--- config.mk ---
export PLATFORM = asap7
export DESIGN_NAME = tdm_demux_1x4_flat
export DESIGN_NICKNAME = d
export VERILOG_FILES = /design/src/rtl/tdm_demux_1x4_if.sv /design/src/rtl/tdm_demux_1x4.sv /design/src/flat_wrapper.sv
export SDC_FILE = /design/constraint.sdc
export NUM_CORES = 1
export LEC_CHECK = 0
export BUFFER_PORTS_ARGS = -buffer_cell BUFx2_ASAP7_75t_R
export CAP_MARGIN = 10
export CORE_AREA = 1 1 10.1 10.3
export CORNER = WC
export CTS_CLUSTER_DIAMETER = 15
export CTS_CLUSTER_SIZE = 14
export DETAILED_ROUTE_END_ITERATION = 10
export DIE_AREA = 0 0 11.1 11.3
export PLACE_DENSITY = 0.79
export SLEW_MARGIN = 20
export SYNTH_ARGS = -nofsm -noshare
export SYNTH_HDL_FRONTEND = slang
export SYNTH_SLANG_ARGS = --single-unit
--- constraint.sdc ---
# times in ps, capacitances in fF
create_clock -name clk -period 270 [get_ports clk]
set_input_delay 54 -clock clk [delete_from_list [all_inputs] [get_ports clk]]
set_output_delay 54 -clock clk [all_outputs]
set_load 5 [all_outputs]
--- src/rtl/tdm_demux_1x4_if.sv ---
// Serial TDM link and parallel per-channel outputs of the 1:4 demultiplexer.
// Pure wiring, no latency of its own.
// No backpressure: the link side only qualifies beats with din_valid.
interface tdm_demux_1x4_if #(
   parameter int W = 8
);
   logic [W-1:0] din;
   logic         din_valid;
   logic         sof;
   logic [W-1:0] o0;
   logic [W-1:0] o1;
   logic [W-1:0] o2;
   logic [W-1:0] o3;
   logic         frame_valid;
   logic [1:0]   slot;
   logic         sync_err;

   // Link driver / consumer side
   modport master (
      output din, din_valid, sof,
      input  o0, o1, o2, o3, frame_valid, slot, sync_err
   );

   // Demultiplexer side
   modport slave (
      input  din, din_valid, sof,
      output o0, o1, o2, o3, frame_valid, slot, sync_err
   );
endinterface

--- src/rtl/tdm_demux_1x4.sv ---
// 1:4 TDM demux: rebuilds a 4-slot frame in shadow registers, commits it atomically to o0..o3.
// Latency: outputs and frame_valid appear one cycle after the slot-3 beat.
// No backpressure: every valid beat is consumed; din_valid low simply stalls the frame.
module tdm_demux_1x4 #(
   parameter int W = 8
) (
   input logic            clk,
   input logic            rst,
   tdm_demux_1x4_if.slave link
);
   typedef enum logic {HUNT, RECV} state_t;

   state_t         state_q, state_d;
   logic [1:0]     cnt_q, cnt_d;
   logic [W-1:0]   s0_q, s1_q, s2_q;
   logic [W-1:0]   s0_d, s1_d, s2_d;
   logic [W-1:0]   o0_q, o1_q, o2_q, o3_q;
   logic [W-1:0]   o0_d, o1_d, o2_d, o3_d;
   logic           fv_q, fv_d;
   logic           err_q, err_d;

   // Register all frame state; reset discards any partial frame
   always_ff @(posedge clk) begin
      if (rst) begin
         state_q <= HUNT;
         cnt_q   <= 2'd0;
         s0_q    <= '0;
         s1_q    <= '0;
         s2_q    <= '0;
         o0_q    <= '0;
         o1_q    <= '0;
         o2_q    <= '0;
         o3_q    <= '0;
         fv_q    <= 1'b0;
         err_q   <= 1'b0;
      end else begin
         state_q <= state_d;
         cnt_q   <= cnt_d;
         s0_q    <= s0_d;
         s1_q    <= s1_d;
         s2_q    <= s2_d;
         o0_q    <= o0_d;
         o1_q    <= o1_d;
         o2_q    <= o2_d;
         o3_q    <= o3_d;
         fv_q    <= fv_d;
         err_q   <= err_d;
      end
   end

   // Next-state: collect slots into shadows, commit on slot 3, flag framing errors
   always_comb begin
      state_d = state_q;
      cnt_d   = cnt_q;
      s0_d    = s0_q;
      s1_d    = s1_q;
      s2_d    = s2_q;
      o0_d    = o0_q;
      o1_d    = o1_q;
      o2_d    = o2_q;
      o3_d    = o3_q;
      fv_d    = 1'b0;
      err_d   = 1'b0;
      if (link.din_valid) begin
         case (state_q)
            HUNT: begin
               if (link.sof) begin
                  s0_d    = link.din;
                  cnt_d   = 2'd1;
                  state_d = RECV;
               end else begin
                  // Beat outside any frame: drop it
                  err_d = 1'b1;
               end
            end
            RECV: begin
               if (link.sof) begin
                  // Early sof restarts the frame with this beat as slot 0
                  err_d = 1'b1;
                  s0_d  = link.din;
                  cnt_d = 2'd1;
               end else begin
                  case (cnt_q)
                     2'd1: begin
                        s1_d  = link.din;
                        cnt_d = 2'd2;
                     end
                     2'd2: begin
                        s2_d  = link.din;
                        cnt_d = 2'd3;
                     end
                     2'd3: begin
                        o0_d    = s0_q;
                        o1_d    = s1_q;
                        o2_d    = s2_q;
                        o3_d    = link.din;
                        fv_d    = 1'b1;
                        cnt_d   = 2'd0;
                        state_d = HUNT;
                     end
                     default: begin
                        // cnt is never 0 while in RECV; fall back to hunting
                        state_d = HUNT;
                     end
                  endcase
               end
            end
            default: state_d = HUNT;
         endcase
      end
   end

   // Drive the registered outputs onto the interface
   assign link.o0          = o0_q;
   assign link.o1          = o1_q;
   assign link.o2          = o2_q;
   assign link.o3          = o3_q;
   assign link.frame_valid = fv_q;
   assign link.sync_err    = err_q;
   assign link.slot        = cnt_q;
endmodule

--- src/flat_wrapper.sv ---
// flat-port wrapper written by rule: the top's interface ports become plain ports
module tdm_demux_1x4_flat 
#(
   parameter int W = 8
)
  (clk, rst, link_din, link_din_valid, link_sof, link_o0, link_o1, link_o2, link_o3, link_frame_valid, link_slot, link_sync_err);
  tdm_demux_1x4_if #(.W(W)) link_i ();
  input logic clk;
  input logic rst;
  input wire logic [$bits(link_i.din)-1:0] link_din;
  input wire logic [$bits(link_i.din_valid)-1:0] link_din_valid;
  input wire logic [$bits(link_i.sof)-1:0] link_sof;
  output wire logic [$bits(link_i.o0)-1:0] link_o0;
  output wire logic [$bits(link_i.o1)-1:0] link_o1;
  output wire logic [$bits(link_i.o2)-1:0] link_o2;
  output wire logic [$bits(link_i.o3)-1:0] link_o3;
  output wire logic [$bits(link_i.frame_valid)-1:0] link_frame_valid;
  output wire logic [$bits(link_i.slot)-1:0] link_slot;
  output wire logic [$bits(link_i.sync_err)-1:0] link_sync_err;
  assign link_i.din = link_din;
  assign link_i.din_valid = link_din_valid;
  assign link_i.sof = link_sof;
  assign link_o0 = link_i.o0;
  assign link_o1 = link_i.o1;
  assign link_o2 = link_i.o2;
  assign link_o3 = link_i.o3;
  assign link_frame_valid = link_i.frame_valid;
  assign link_slot = link_i.slot;
  assign link_sync_err = link_i.sync_err;
  tdm_demux_1x4 #(.W(W)) u_core (.clk(clk), .rst(rst), .link(link_i));
endmodule
Word level (Yosys, flattened, before mapping):

Index checks and enable logic that the tools add are counted.

* bits in registers: 61
* input port bits: 12
* output and inout bits: 36
* word-level logic and storage cells: 39

* equal/unequal tests: 5
* mux-type cells: 12
* bitwise operators: 3
* reduce and logical (&&, ||, !) cells: 8

Operators by type and width (count)
* 4-bit AND reduction: 3
* 8-bit 2-to-1 mux: 1
* 2-bit one-hot mux with 3 select lines: 1
* 1-bit 2-to-1 mux: 5
* 5-bit != test (second input constant): 1
* 2-bit == test (second input constant): 2
* 2-bit 2-to-1 mux: 2
* 1-bit one-hot mux with 2 select lines: 2
* 2-bit one-hot mux with 2 select lines: 1
* 2-bit OR reduction: 2
* 4-bit OR reduction: 1
* 1-bit inverter: 3
* 3-bit AND reduction: 1
* 2-bit by 1-bit == test with 1-bit output (second input constant): 1
* 2-bit != test (second input constant): 1
* 2-bit AND reduction: 1

Depth between registers and ports, before layout:

Gate-level depths: netlist of run 1.

* word-level depth: 5
* gate-level depth with buffers: 6
* depth with buffers taken out: 3

Worst setup path before layout of run 1:

No wires, ideal clock.

* path kind: flip-flop to flip-flop
* start: reg u_core.cnt_q[0], in the netlist u_core.link.slot[0]
* end: reg u_core.s2_q[0]
* library setup time: 29.8 ps
* data arrival time: 276.0 ps
* required time: 240.2 ps
* setup slack: -35.8 ps
* cell stages (with the launch flop): 5
* buffers on the path: 1
* clock period less this slack: 305.8 ps
* cells stage by stage: DFFHQNx1 > INVx1 > OR5x2 > BUFx2 > AOI221x1

* longest elaborated chain between the ends: 2

Ends and longest elaborated chain
* from (decl): RTL line tdm_demux_1x4.sv:14 `logic [1:0] cnt_q, cnt_d;`
* from (signal assigned): RTL line tdm_demux_1x4.sv:38 `cnt_q <= cnt_d;`
* 2-bit == test: RTL line tdm_demux_1x4.sv:83 `case (cnt_q)`
* 4-bit AND reduction (no line)
* to (signal assigned): RTL line tdm_demux_1x4.sv:29 `s2_q <= '0;`
* to (signal assigned): RTL line tdm_demux_1x4.sv:41 `s2_q <= s2_d;`
* to (decl): RTL line tdm_demux_1x4.sv:15 `logic [W-1:0] s0_q, s1_q, s2_q;`

No other way between the ends.
A chain may end at the register's enable or synchronous reset.

Final worst setup path of run 1:

* start: reg u_core.cnt_q[1], in the netlist u_core.link.slot[1]
* end: reg u_core.o3_q[6], in the netlist u_core.link.o3[6]

* longest elaborated chain between the ends: 2

Ends and longest elaborated chain
* 2-bit == test: RTL line tdm_demux_1x4.sv:83
* 4-bit AND reduction (no line)
* to (signal assigned): RTL line tdm_demux_1x4.sv:33 `o3_q <= '0;`
* to (signal assigned): RTL line tdm_demux_1x4.sv:45 `o3_q <= o3_d;`
* to (decl): RTL line tdm_demux_1x4.sv:17 `logic [W-1:0] o0_q, o1_q, o2_q, o3_q;`

No other way between the ends.

==> metrics, run 1 <==
Num CTS Buffers 9; synth top area cells DFFHQNx1 (42%), AOI221x1 (12%), AOI211x1 (10%), AND5x1 (6.7%), BUFx2 (5.0%); die area 125 um^2; Slew @ Worst Pin 141 ps; status complete, but fails checks; fin crit period 338 ps; starting density of the core 50.4%; RePlAce Congestion 0.526; filler cell count 385; I/O pins 48; dpl hpwl 545 um; Synth Area per Inst 0.149 um^2; failing checks negative setup slack; ANT cells 0; Residual DRC 0; Setup TNS Final -3526 ps; maximum vdd drop 2.60 mV; total gr overflow 0; Slew Limit Fails 0; Port Buffers 47; yosys warns 1; Cell Rows 34; Setup-failing EPs final 88; Area Growth Syn to Fin 26.7%; dominant cell type by area after synthesis DFFHQNx1; final core utilization 63.9%; RSZ-0062 raised after global routing yes; R2R Setup Slk -68 ps; CTS Buffer Depth 2; drt wl/cell 1.89 um; Die Y 11.3 um; Final Cell Area 53.2 um^2; area of the core 83.3 um^2; Syn Inst Count 281; clock slew at reported path FFs 47 ps; fmax 2.96 GHz; largest net degree at the start of global routing 37; crit-path max FO 21; crit share post-route 125%; worst skew pair latency 94 ps; Yosys reg bits 61; Initial DRT Pass Iterations 2; Antenna Violating Nets Remaining 0; post-synth top area share 42.4%; Post-Place Worst Slack -37.7 ps; Worst setup EP type flop; Worst Path Required 335 ps; Final WS setup -67.7 ps; htree depth 3; ratio of cells with drive above 1 in the final layout 44.2%; Final Skew 7.65 ps; CTS tree done; crit path DAT 403 ps; leakage power 768 nW; Vias 3000; Post-layout nets 389; 1st-iter DRT viols 47; Distinct cells, synth 25; via density per instance 6.67; CTS sink count 61; multi-input logic area 18.2 um^2; Fin. Hold Viols 0; WL final 851 um; vias in the first global route 2805; Rel. slew slack 55.8%; clock root buffer BUFx2; Seq/Total Area, Yosys 42.4%; Tot GR Track Use 8.35%; placed cell areas 46.2 um^2; Die Wd 11.1 um; Max Cap Viol 0; Post-Syn Area 42.0 um^2; first-pass GRT wire length 1310 um; Mapped Nets 293; Register Area 17.8 um^2; Hold Path Class in2reg; Power Dens Cells 7820 nW/um^2; CP Class reg2reg; Startpoint Class flop
==> worst max-delay path, cell delays in order (launching register included) <==
cell      delay, ps
DFFHQNx1         96
BUFx3            44
OR5x1            83
BUFx6f           52
AOI221x1         32
==> sequential cells by signal, summed over array words and instances, names as in the netlist <==
signal                   count
u_core.link.slot             2
u_core.link.o0               8
u_core.s1_q                  8
u_core.link.frame_valid      1
u_core.link.sync_err         1
u_core.link.o3               8
u_core.link.o2               8
u_core.link.o1               8
u_core.state_q               1
u_core.s2_q                  8
u_core.s0_q                  8
==> power breakdown <==
group	switching, mW	internal, mW	total [mW]
Sequential	0.00202	0.213	0.215
Clock	0.0750	0.0837	0.159
Combinational	0.0230	0.0190	0.0426
Total	0.100	0.315	0.416
==> routing by layer <==
metal  part of all wire [%]  vias to the layer above  wire [um]  GRT usage (%)
M1                        -                     1199          -              -
M2                       35                     1571        301           17.3
M3                       50                      192        428           17.5
M4                       11                       38         94           3.33
M5                      3.2                        0         27           2.42
M6                        0                        0          0              0
M7                        0                        -          0              0
==> cells in the mapped netlist (all sizes together) <==
library cell / count
BUF: 40
OR2: 1
OR5: 3
AO21: 2
AND2: 9
AOI221: 24
XOR2: 1
DFFHQN: 61
AND5: 24
AOI211: 24
AND3: 18
NOR2: 3
AOI22: 1
OA211: 9
NAND2: 9
AOI21: 2
AO31: 1
XNOR2: 1
INV: 48
==> repair_timing <==
action | CTS | global route
cloned | 1 | 0
hold buffers | 0 | 4
endpoints found under the hold margin | 0 | 4
setup endpoints to repair | 89 | 89
pin swaps | 3 | 12
setup buffers | 34 | 11
resized for setup | 56 | 12
==> cells in the final DEF, fill, tap and decap left out <==
cell type  instances
INVx1             45
NOR2x2             1
BUFx3             41
BUFx2             72
AO21x1             2
OA211x2            9
OR2x2              1
NAND2x2            1
BUFx4f             1
OR5x1              2
OR5x2              2
AOI211x1          24
AOI22x1            1
AO31x2             1
NOR2x1             2
AND5x1            24
BUFx5              1
XNOR2x2            1
DFFHQNx1          61
NAND2x1            8
INVx3              1
INVx2              3
BUFx6f            18
XOR2x2             1
BUFx10             4
BUFx12f            2
AOI221x1          24
AND2x2             9
AOI21x1            2
AND3x1            18
==> stage by stage <==
| step | power [mW] | hold slack, ps | std cells |
|---|---|---|---|
| floorplan | 0.252 | 80.8 | 281 |
| global placement | 0.258 | 85.7 | 384 |
| detailed placement | 0.258 | 85.5 | 384 |
| CTS | 0.412 | 3.65 | 435 |
| global route | 0.425 | 4.44 | 450 |
| finish | 0.416 | 9.96 | 450 |
==> worst paths after layout <==
kind	start	to	cells after the start
max	u_core.link.slot[1]	u_core.link.o3[6]	4
min	link_din[7]	u_core.s0_q[7]	2
max reg2reg	u_core.link.slot[1]	u_core.link.o3[6]	4
min reg2reg	u_core.link.o1[6]	u_core.link.o1[6]	1
==> cells by family (layout without fill, tap and decap cells) <==
group | Yosys count | count (layout) | share of synthesized area (%)
and+or+nand+nor | 67 | 68 | 16.0
buffers and inverters | 88 | 188 | 14.8
DFF | 61 | 61 | 42.4
xor gates and xnor gates | 2 | 2 | 0.764
AOI/OAI and AO/OA | 63 | 63 | 26.1
==> final cells by class <==
cell class / instances / share of cell area, %
multi-input cells: 133 / 34.2
clock buffers: 15 / 3.13
well taps: 68 / 3.73
flip-flops and latches: 61 / 33.4
clock inverters: 1 / 0.137
repair buffers: 124 / 21.4
inverters: 48 / 4.03
Power figures use the tool's default switching activity.
==> inputs of run 2 (changes only) <==
--- a/config.mk
+++ b/config.mk
@@ -7,13 +7,13 @@
 export LEC_CHECK = 0
 export BUFFER_PORTS_ARGS = -buffer_cell BUFx2_ASAP7_75t_R
 export CAP_MARGIN = 10
-export CORE_AREA = 1 1 10.1 10.3
+export CORE_AREA = 1 1 9.2 11.4
 export CORNER = WC
 export CTS_CLUSTER_DIAMETER = 15
 export CTS_CLUSTER_SIZE = 14
 export DETAILED_ROUTE_END_ITERATION = 10
-export DIE_AREA = 0 0 11.1 11.3
-export PLACE_DENSITY = 0.79
+export DIE_AREA = 0 0 10.2 12.4
+export PLACE_DENSITY = 0.78
 export SLEW_MARGIN = 20
 export SYNTH_ARGS = -nofsm -noshare
 export SYNTH_HDL_FRONTEND = slang
==> run 2 against run 1 <==
  * The run still ends with negative setup slack unresolved
  * Global-route usage up 0.24 points
  * Utilization up 1.1 points
  * Combinational power about the same
  * Non-clock buffer count up 18
  * Routed wire length up 1.1%
  * Sequential share of layout area down 0.72 points
  * Largest power group unchanged
==> metrics, run 2 (synthesis results as in run 1) <==
Num CTS Buffers 9 (unchanged); WL final 860 um (+1.1%); starting density of the core 50.2% (-0.23 points); Die Y 12.4 um (+9.7%); worst reg2reg path startpoint u_core.link.slot[1]; clock slew at reported path FFs 46 ps (about the same); Max Cap Viol 0 (unchanged); Final Skew 9.39 ps (+1.74 ps); I/O pins 48 (unchanged); Final WS setup -64.6 ps (+3.10 ps); commonest cells after routing, fill and taps aside BUFx2 (92), DFFHQNx1 (61), INVx1 (47), BUFx3 (44); worst hold path depth 2 (unchanged); ANT cells 0 (unchanged); Post-layout nets 406 (+4.4%); min-delay src link_din[0]; area of the core 83.7 um^2 (+0.46%); CP Class reg2reg; RSZ-0062 raised after global routing yes; CTS tree done; worst reg2reg endpoint u_core.link.o1[1]; Final Non-Filler Cells 474 (+5.3%); RePlAce Congestion 0.517 (-1.6%); Power Dens Cells 7180 nW/um^2 (-8.2%); Residual DRC 0 (unchanged); largest stage delay on the critical path 91 ps (-6 ps); largest net degree at the start of global routing 29 (-22%); crit path DAT 401 ps (-2 ps); via density per instance 6.51 (-2.3%); Worst Path Required 336 ps (about the same); CP max-delay cell DFFHQNx1; crit-path max FO 20 (-4.8%); final core utilization 65.0% (+1.1 points); CTS Buffer Depth 2 (unchanged); Tot GR Track Use 8.59% (+0.24 points); Fin. Hold Viols 0 (unchanged); Die Wd 10.2 um (-8.1%); clock root buffer BUFx2; failing checks negative setup slack; total gr overflow 0 (unchanged); hold endpoint u_core.s0_q[0]; R2R Setup Slk -65 ps (+3 ps); Setup-failing EPs final 89 (+1.1%); Slew Limit Fails 0 (unchanged); Area Growth Syn to Fin 29.5%; ratio of cells with drive above 1 in the final layout 46.7% (+2.5 points); Slew @ Worst Pin 121 ps (-20.3 ps); leakage power 788 nW (+2.6%); crit share post-route 124% (-1.1 points); 1st-iter DRT viols 51 (+8.5%); Antenna Violating Nets Remaining 0 (unchanged); vias in the first global route 2883 (+2.8%); Port Buffers 47 (unchanged); Cell Rows 38 (+12%); fmax 2.99 GHz (+0.93%); Vias 3087 (+2.9%); most common cell after layout, fill and taps aside BUFx2; reg2reg path depth 4 (unchanged); total power 390 uW (-6.2%); dpl hpwl 566 um (+3.9%); Worst setup EP type flop; maximum vdd drop 2.20 mV (-16%); drt wl/cell 1.81 um (-4.1%); Rel. slew slack 62.1% (+6.3 points); CTS sink count 61 (unchanged); Initial DRT Pass Iterations 4 (+2); first-pass GRT wire length 1350 um (+3.3%); worst skew pair latency 95 ps (about the same); cell total after placement 395 (+2.9%); worst-path cell chain BUFx3, OR5x1, BUFx10, AOI211x1; die area 126 um^2 (+0.84%); htree depth 3 (unchanged); status complete, but fails checks; fin crit period 335 ps (-3.10 ps); Hold Path Class in2reg; Startpoint Class flop
==> run 2: changes by cell type in the layout (fill, tap and decap cells not counted), sizes merged <==
| cell | previous run | this run |
|---|---|---|
| BUF | 139 | 157 |
| OR5 | 4 | 3 |
| INV | 49 | 48 |
==> run 2: power by group <==
part | leakage [nW] | internal [mW] | switching (mW)
registers | 155 | 0.213 | 0.00187
clock network | 21.7 | 0.0637 | 0.0691
logic | 611 | 0.0190 | 0.0231
==> run 2: worst max-delay path, delay by kind of cell (launching register included) <==
family,cells,cell delay (ps)
and+or+nand+nor,1,88
buffers and inverters,2,94
AOI/OAI and AO/OA,1,27
DFF,1,91
==> run 2: layout make-up <==
| class | count | area, um^2 |
|---|---|---|
| clock buffer | 15 | 1.40 |
| fill | 408 | 29.3 |
| inverter | 48 | 2.14 |
| multi-input combinational | 132 | 18.1 |
| sequential | 61 | 17.8 |
| tap | 76 | 2.22 |
| timing repair buffer | 142 | 12.7 |
==> run 2: timing repair <==
| item | in CTS | in global routing |
|---|---|---|
| endpoints found under the setup margin | 89 | 89 |
| setup buffers | 36 | 21 |
| gates resized for setup | 63 | 8 |
| gates cloned | 2 | 0 |
| pin swaps | 24 | 7 |
| hold buffers | 0 | 7 |
| endpoints found under the hold margin | 0 | 7 |
==> run 2: stage by stage <==
step	hold WS (ps)	TNS [ps]	area, um^2	setup slack (ps)
final	6.43	-3293	54.4	-64.6
after global routing	1.06	-4109	54.4	-71.1
after CTS	4.05	-3156	52.2	-59.1
after detailed placement	85.4	-1590	46.5	-39.0
after global placement	85.9	-1208	46.5	-27.7
after floorplan	80.8	-1426	42.3	-32.9
==> run 2: worst max path at each step <==
stage | start | end | slack (ps)
6_report | u_core.link.slot[1] | u_core.link.o1[1] | -65
5_1_grt | u_core.link.slot[1] | u_core.link.o1[4] | -71
4_1_cts | u_core.link.slot[1] | u_core.link.o2[3] | -59
3_5_place_dp | u_core.state_q | u_core.link.o1[1] | -39
3_3_place_gp | u_core.state_q | u_core.link.o1[0] | -28
2_1_floorplan | u_core.state_q | u_core.link.o3[2] | -33
==> run 2: routing by layer <==
metal  track usage [%]  wire [um]  up-vias
M1                   -          -     1228
M2                17.9        301     1646
M3                17.5        439      171
M4                3.43         83       42
M5                3.21         36        0
M6                   0          0        0
M7                   0          0        -
==> inputs of run 3 (changes only) <==
--- a/config.mk
+++ b/config.mk
@@ -5,15 +5,16 @@
 export SDC_FILE = /design/constraint.sdc
 export NUM_CORES = 1
 export LEC_CHECK = 0
+export ABC_AREA = 1
 export BUFFER_PORTS_ARGS = -buffer_cell BUFx2_ASAP7_75t_R
 export CAP_MARGIN = 10
-export CORE_AREA = 1 1 9.2 11.4
+export CORE_AREA = 1 1 9.6 11.9
 export CORNER = WC
 export CTS_CLUSTER_DIAMETER = 15
 export CTS_CLUSTER_SIZE = 14
 export DETAILED_ROUTE_END_ITERATION = 10
-export DIE_AREA = 0 0 10.2 12.4
-export PLACE_DENSITY = 0.78
+export DIE_AREA = 0 0 10.6 12.9
+export PLACE_DENSITY = 0.79
 export SLEW_MARGIN = 20
 export SYNTH_ARGS = -nofsm -noshare
 export SYNTH_HDL_FRONTEND = slang
==> run 3 against run 2 <==
  * The run still ends with negative setup slack unresolved
  * Final cell count rose by 15%
  * Area after synthesis increased by 13%
  * Utilization increased by 4.3 points
  * Sequential power hardly changed
  * Sequential cell count unchanged
  * Setup slack improved by 5.3 ps
  * Critical endpoint is now link_slot[1]
  * Sequential share of layout area shrank 4.9 points
  * Via count grew 8.0%
==> metrics, run 3 <==
I/O pins 48 (unchanged); most frequent cells after synthesis INVx1 (63), DFFHQNx1 (61), OAI21x1 (52); worst skew pair latency 87 ps (-8 ps); M4 Use GR 2.44% (-0.99 points); worst-path cell chain BUFx6f, INVx6, BUFx6f, BUFx12f; Mapped Nets 357 (+22%); Initial DRT Pass Iterations 6 (+2); Worst Hold Slack 18.6 ps (+12.2 ps); final core utilization 69.3% (+4.3 points); Final Cell Area 63.8 um^2 (+17%); worst reg2reg endpoint u_core.s1_q[7]; Setup TNS Final -2468 ps (+824 ps); crit share post-route 122% (-2.0 points); Post-Syn Area 47.3 um^2 (+13%); RSZ-0062 raised after global routing yes; 1st-iter DRT viols 46 (-9.8%); Setup-failing EPs final 86 (-3.4%); dominant cell type by area after synthesis DFFHQNx1; Top Usage Layer GRT M3; Syn Inst Count 345 (+23%); Vias 3333 (+8.0%); crit path DAT 275 ps (-126 ps); post-synth top area share 37.6% (-4.8 points); switch share 27.3% (+3.1 points); Final Non-Filler Cells 543 (+15%); leakage power 949 nW (+21%); Residual DRC 0 (unchanged); Register Area 17.8 um^2 (unchanged); via density per instance 6.14 (-5.8%); simple-gate portion of the synthesized area 21.4% (+5.3 points); Internal 308 uW (+4.4%); drt wl/cell 1.66 um (-8.2%); CTS Buffer Depth 2 (unchanged); maximum vdd drop 2.36 mV (+7.3%); Slew Limit Fails 0 (unchanged); WL final 904 um (+5.1%); clock slew at reported path FFs 29 ps (-17 ps); commonest cells after routing, fill and taps aside BUFx2 (61), DFFHQNx1 (61), OAI21x1 (52), AOI21x1 (50), INVx1 (46); sequential share of power 50.8% (-4.2 points); sw power 116 uW (+23%); Seq/Total Area, Yosys 37.6% (-4.8 points); htree depth 3 (unchanged); global-route M3 utilization 18.0% (+0.48 points); fin crit period 329 ps (-5.30 ps); top-count cell post-synth INVx1; Fin. Hold Viols 0 (unchanged); Startpoint Class flop; Max Cap Viol 0 (unchanged); Yosys reg bits 61 (unchanged); filler cell count 408 (unchanged); Antenna Violating Nets Remaining 0 (unchanged); ys async rst share 0% (unchanged); Power Dens Cells 6660 nW/um^2 (-7.2%); area of the core 92.1 um^2 (+10%); CP Class reg2out; CP max-delay cell DFFHQNx1; Die Wd 10.6 um (+3.9%); min-delay src link_din[5]; cell total after placement 476 (+21%); Slew @ Worst Pin 239 ps (+117 ps); total gr overflow 0 (unchanged); grt M2 use 16.2% (-1.7 points); Tot GR Track Use 8.24% (-0.36 points); vias in the first global route 3142 (+9.0%); status complete, but fails checks; Num CTS Buffers 9 (unchanged); worst reg2reg path startpoint u_core.link.slot[1]; RePlAce Congestion 0.509 (-1.6%); ratio of cells with drive above 1 in the final layout 43.0% (-3.8 points); reg2reg path depth 8 (+4); Final Skew 5.02 ps (-4.37 ps); Hold Path Class in2reg; Worst setup EP type primary output; delay-heaviest family, CP buffers and inverters; Die Y 12.9 um (+4.0%); starting density of the core 51.3% (+1.2 points); Cell Rows 40 (+5.3%); die area 137 um^2 (+8.1%); ANT cells 0 (unchanged); Top FF cell, synth DFFHQNx1; dpl hpwl 606 um (+7.1%); Area Growth Syn to Fin 34.9%; R2R Setup Slk -58 ps (+7 ps); crit-path max FO 2 (-90%); Port Buffers 47 (unchanged); worst hold path depth 2 (unchanged); placed cell areas 54.3 um^2 (+17%); hold endpoint u_core.s0_q[5]; adder-cell area share of the yosys netlist 0% (unchanged); Worst Path Buf+Inv 4 (+2); Synth Area per Inst 0.137 um^2 (-8.2%); synth top area cells DFFHQNx1 (38%), NAND3x1 (17%), OAI21x1 (13%), AOI21x1 (12%), INVx1 (5.8%); multi-input logic area 25.0 um^2 (+38%); XOR/XNOR share of the synthesized area 0% (-0.76 points); Worst path most repeated cell BUFx6f; fmax 3.04 GHz (+1.6%); Rel. slew slack 25.4% (-37 points); Post-layout nets 472 (+16%); clock power share 32.1% (-2.0 points); Distinct cells, synth 23 (-8.0%); first-pass GRT wire length 1440 um (+6.7%); yosys warns 1 (unchanged); Worst Path Required 216 ps (-120 ps); Final WS setup -59.3 ps (+5.30 ps); fraction of the mapped netlist area in compound gates 29.0% (+3.0 points); Logic pwr share 17.0% (+6.1 points); largest family of logic cells by synthesized area compound AO/OA/AOI/OAI gates; CTS Hold Bufs 0 (unchanged); largest net degree at the start of global routing 50 (+72%); CTS sink count 61 (unchanged); failing checks negative setup slack; clock root buffer BUFx4; largest stage delay on the critical path 90 ps (about the same); CTS tree done
[run 3: cell count changes in the layout (fill, tap and decap cells not counted), moves of 19 or more]
cell	delta
AND5x1	-24
AOI211x1	-24
AOI21x1	+48
AOI221x1	-24
BUFx2	-31
BUFx6f	+19
INVx2	+19
NAND3x1	+43
OAI21x1	+52
[run 3: power groups by stage]
stage	logic [mW]	registers (mW)	clock network [mW]
global route	0.0753	0.216	0.145
floorplan	0.0440	0.223	0
detailed placement	0.0575	0.224	0
finish	0.0723	0.216	0.137
global placement	0.0571	0.224	0
CTS	0.0659	0.216	0.138
[run 3: how the worst max path moves through the flow]
stage / slack (ps) / from / to / cells after the start
2_1_floorplan: -20 / u_core.state_q / u_core.link.o2[2] / 6
5_1_grt: -69 / u_core.link.slot[1] / link_slot[1] / 4
3_3_place_gp: -18 / u_core.link.slot[1] / u_core.s1_q[3] / 6
4_1_cts: -59 / u_core.link.slot[1] / link_slot[1] / 4
6_report: -59 / u_core.link.slot[1] / link_slot[1] / 4
3_5_place_dp: -24 / u_core.link.slot[1] / u_core.s1_q[0] / 6
[run 3: what timing repair did]
action	in CTS	in global routing
gates resized for setup	105	22
pin swaps	9	18
setup buffers	38	14
endpoints found under the setup margin	89	88
gates cloned	1	0
[run 3: per-layer routing]
metal,wire length (um),share of wire [%]
M2,291,32
M3,505,56
M7,0,0
M5,38,4.2
M4,68,7.5
M6,0,0
[run 3: per-stage QoR]
stage | setup slack [ps] | power (mW)
after floorplan | -19.9 | 0.267
after global placement | -18.4 | 0.281
after detailed placement | -24.4 | 0.282
after CTS | -58.7 | 0.420
after global routing | -69.4 | 0.436
final | -59.3 | 0.425
[run 3: cells by family after synthesis]
kind of cell / after synthesis
AND/OR/NAND/NOR: 68
flip-flops: 61
AO/OA/AOI/OAI: 120
buffers and inverters: 96
[run 3: cell type report]
cell class                 count  area share, %
inverter                      70           5.62
sequential                    61           27.9
multi-input combinational    188           39.2
timing repair buffer         130           21.4
clock buffer                  13           2.10
tap                           80           3.66
clock inverter                 1          0.114
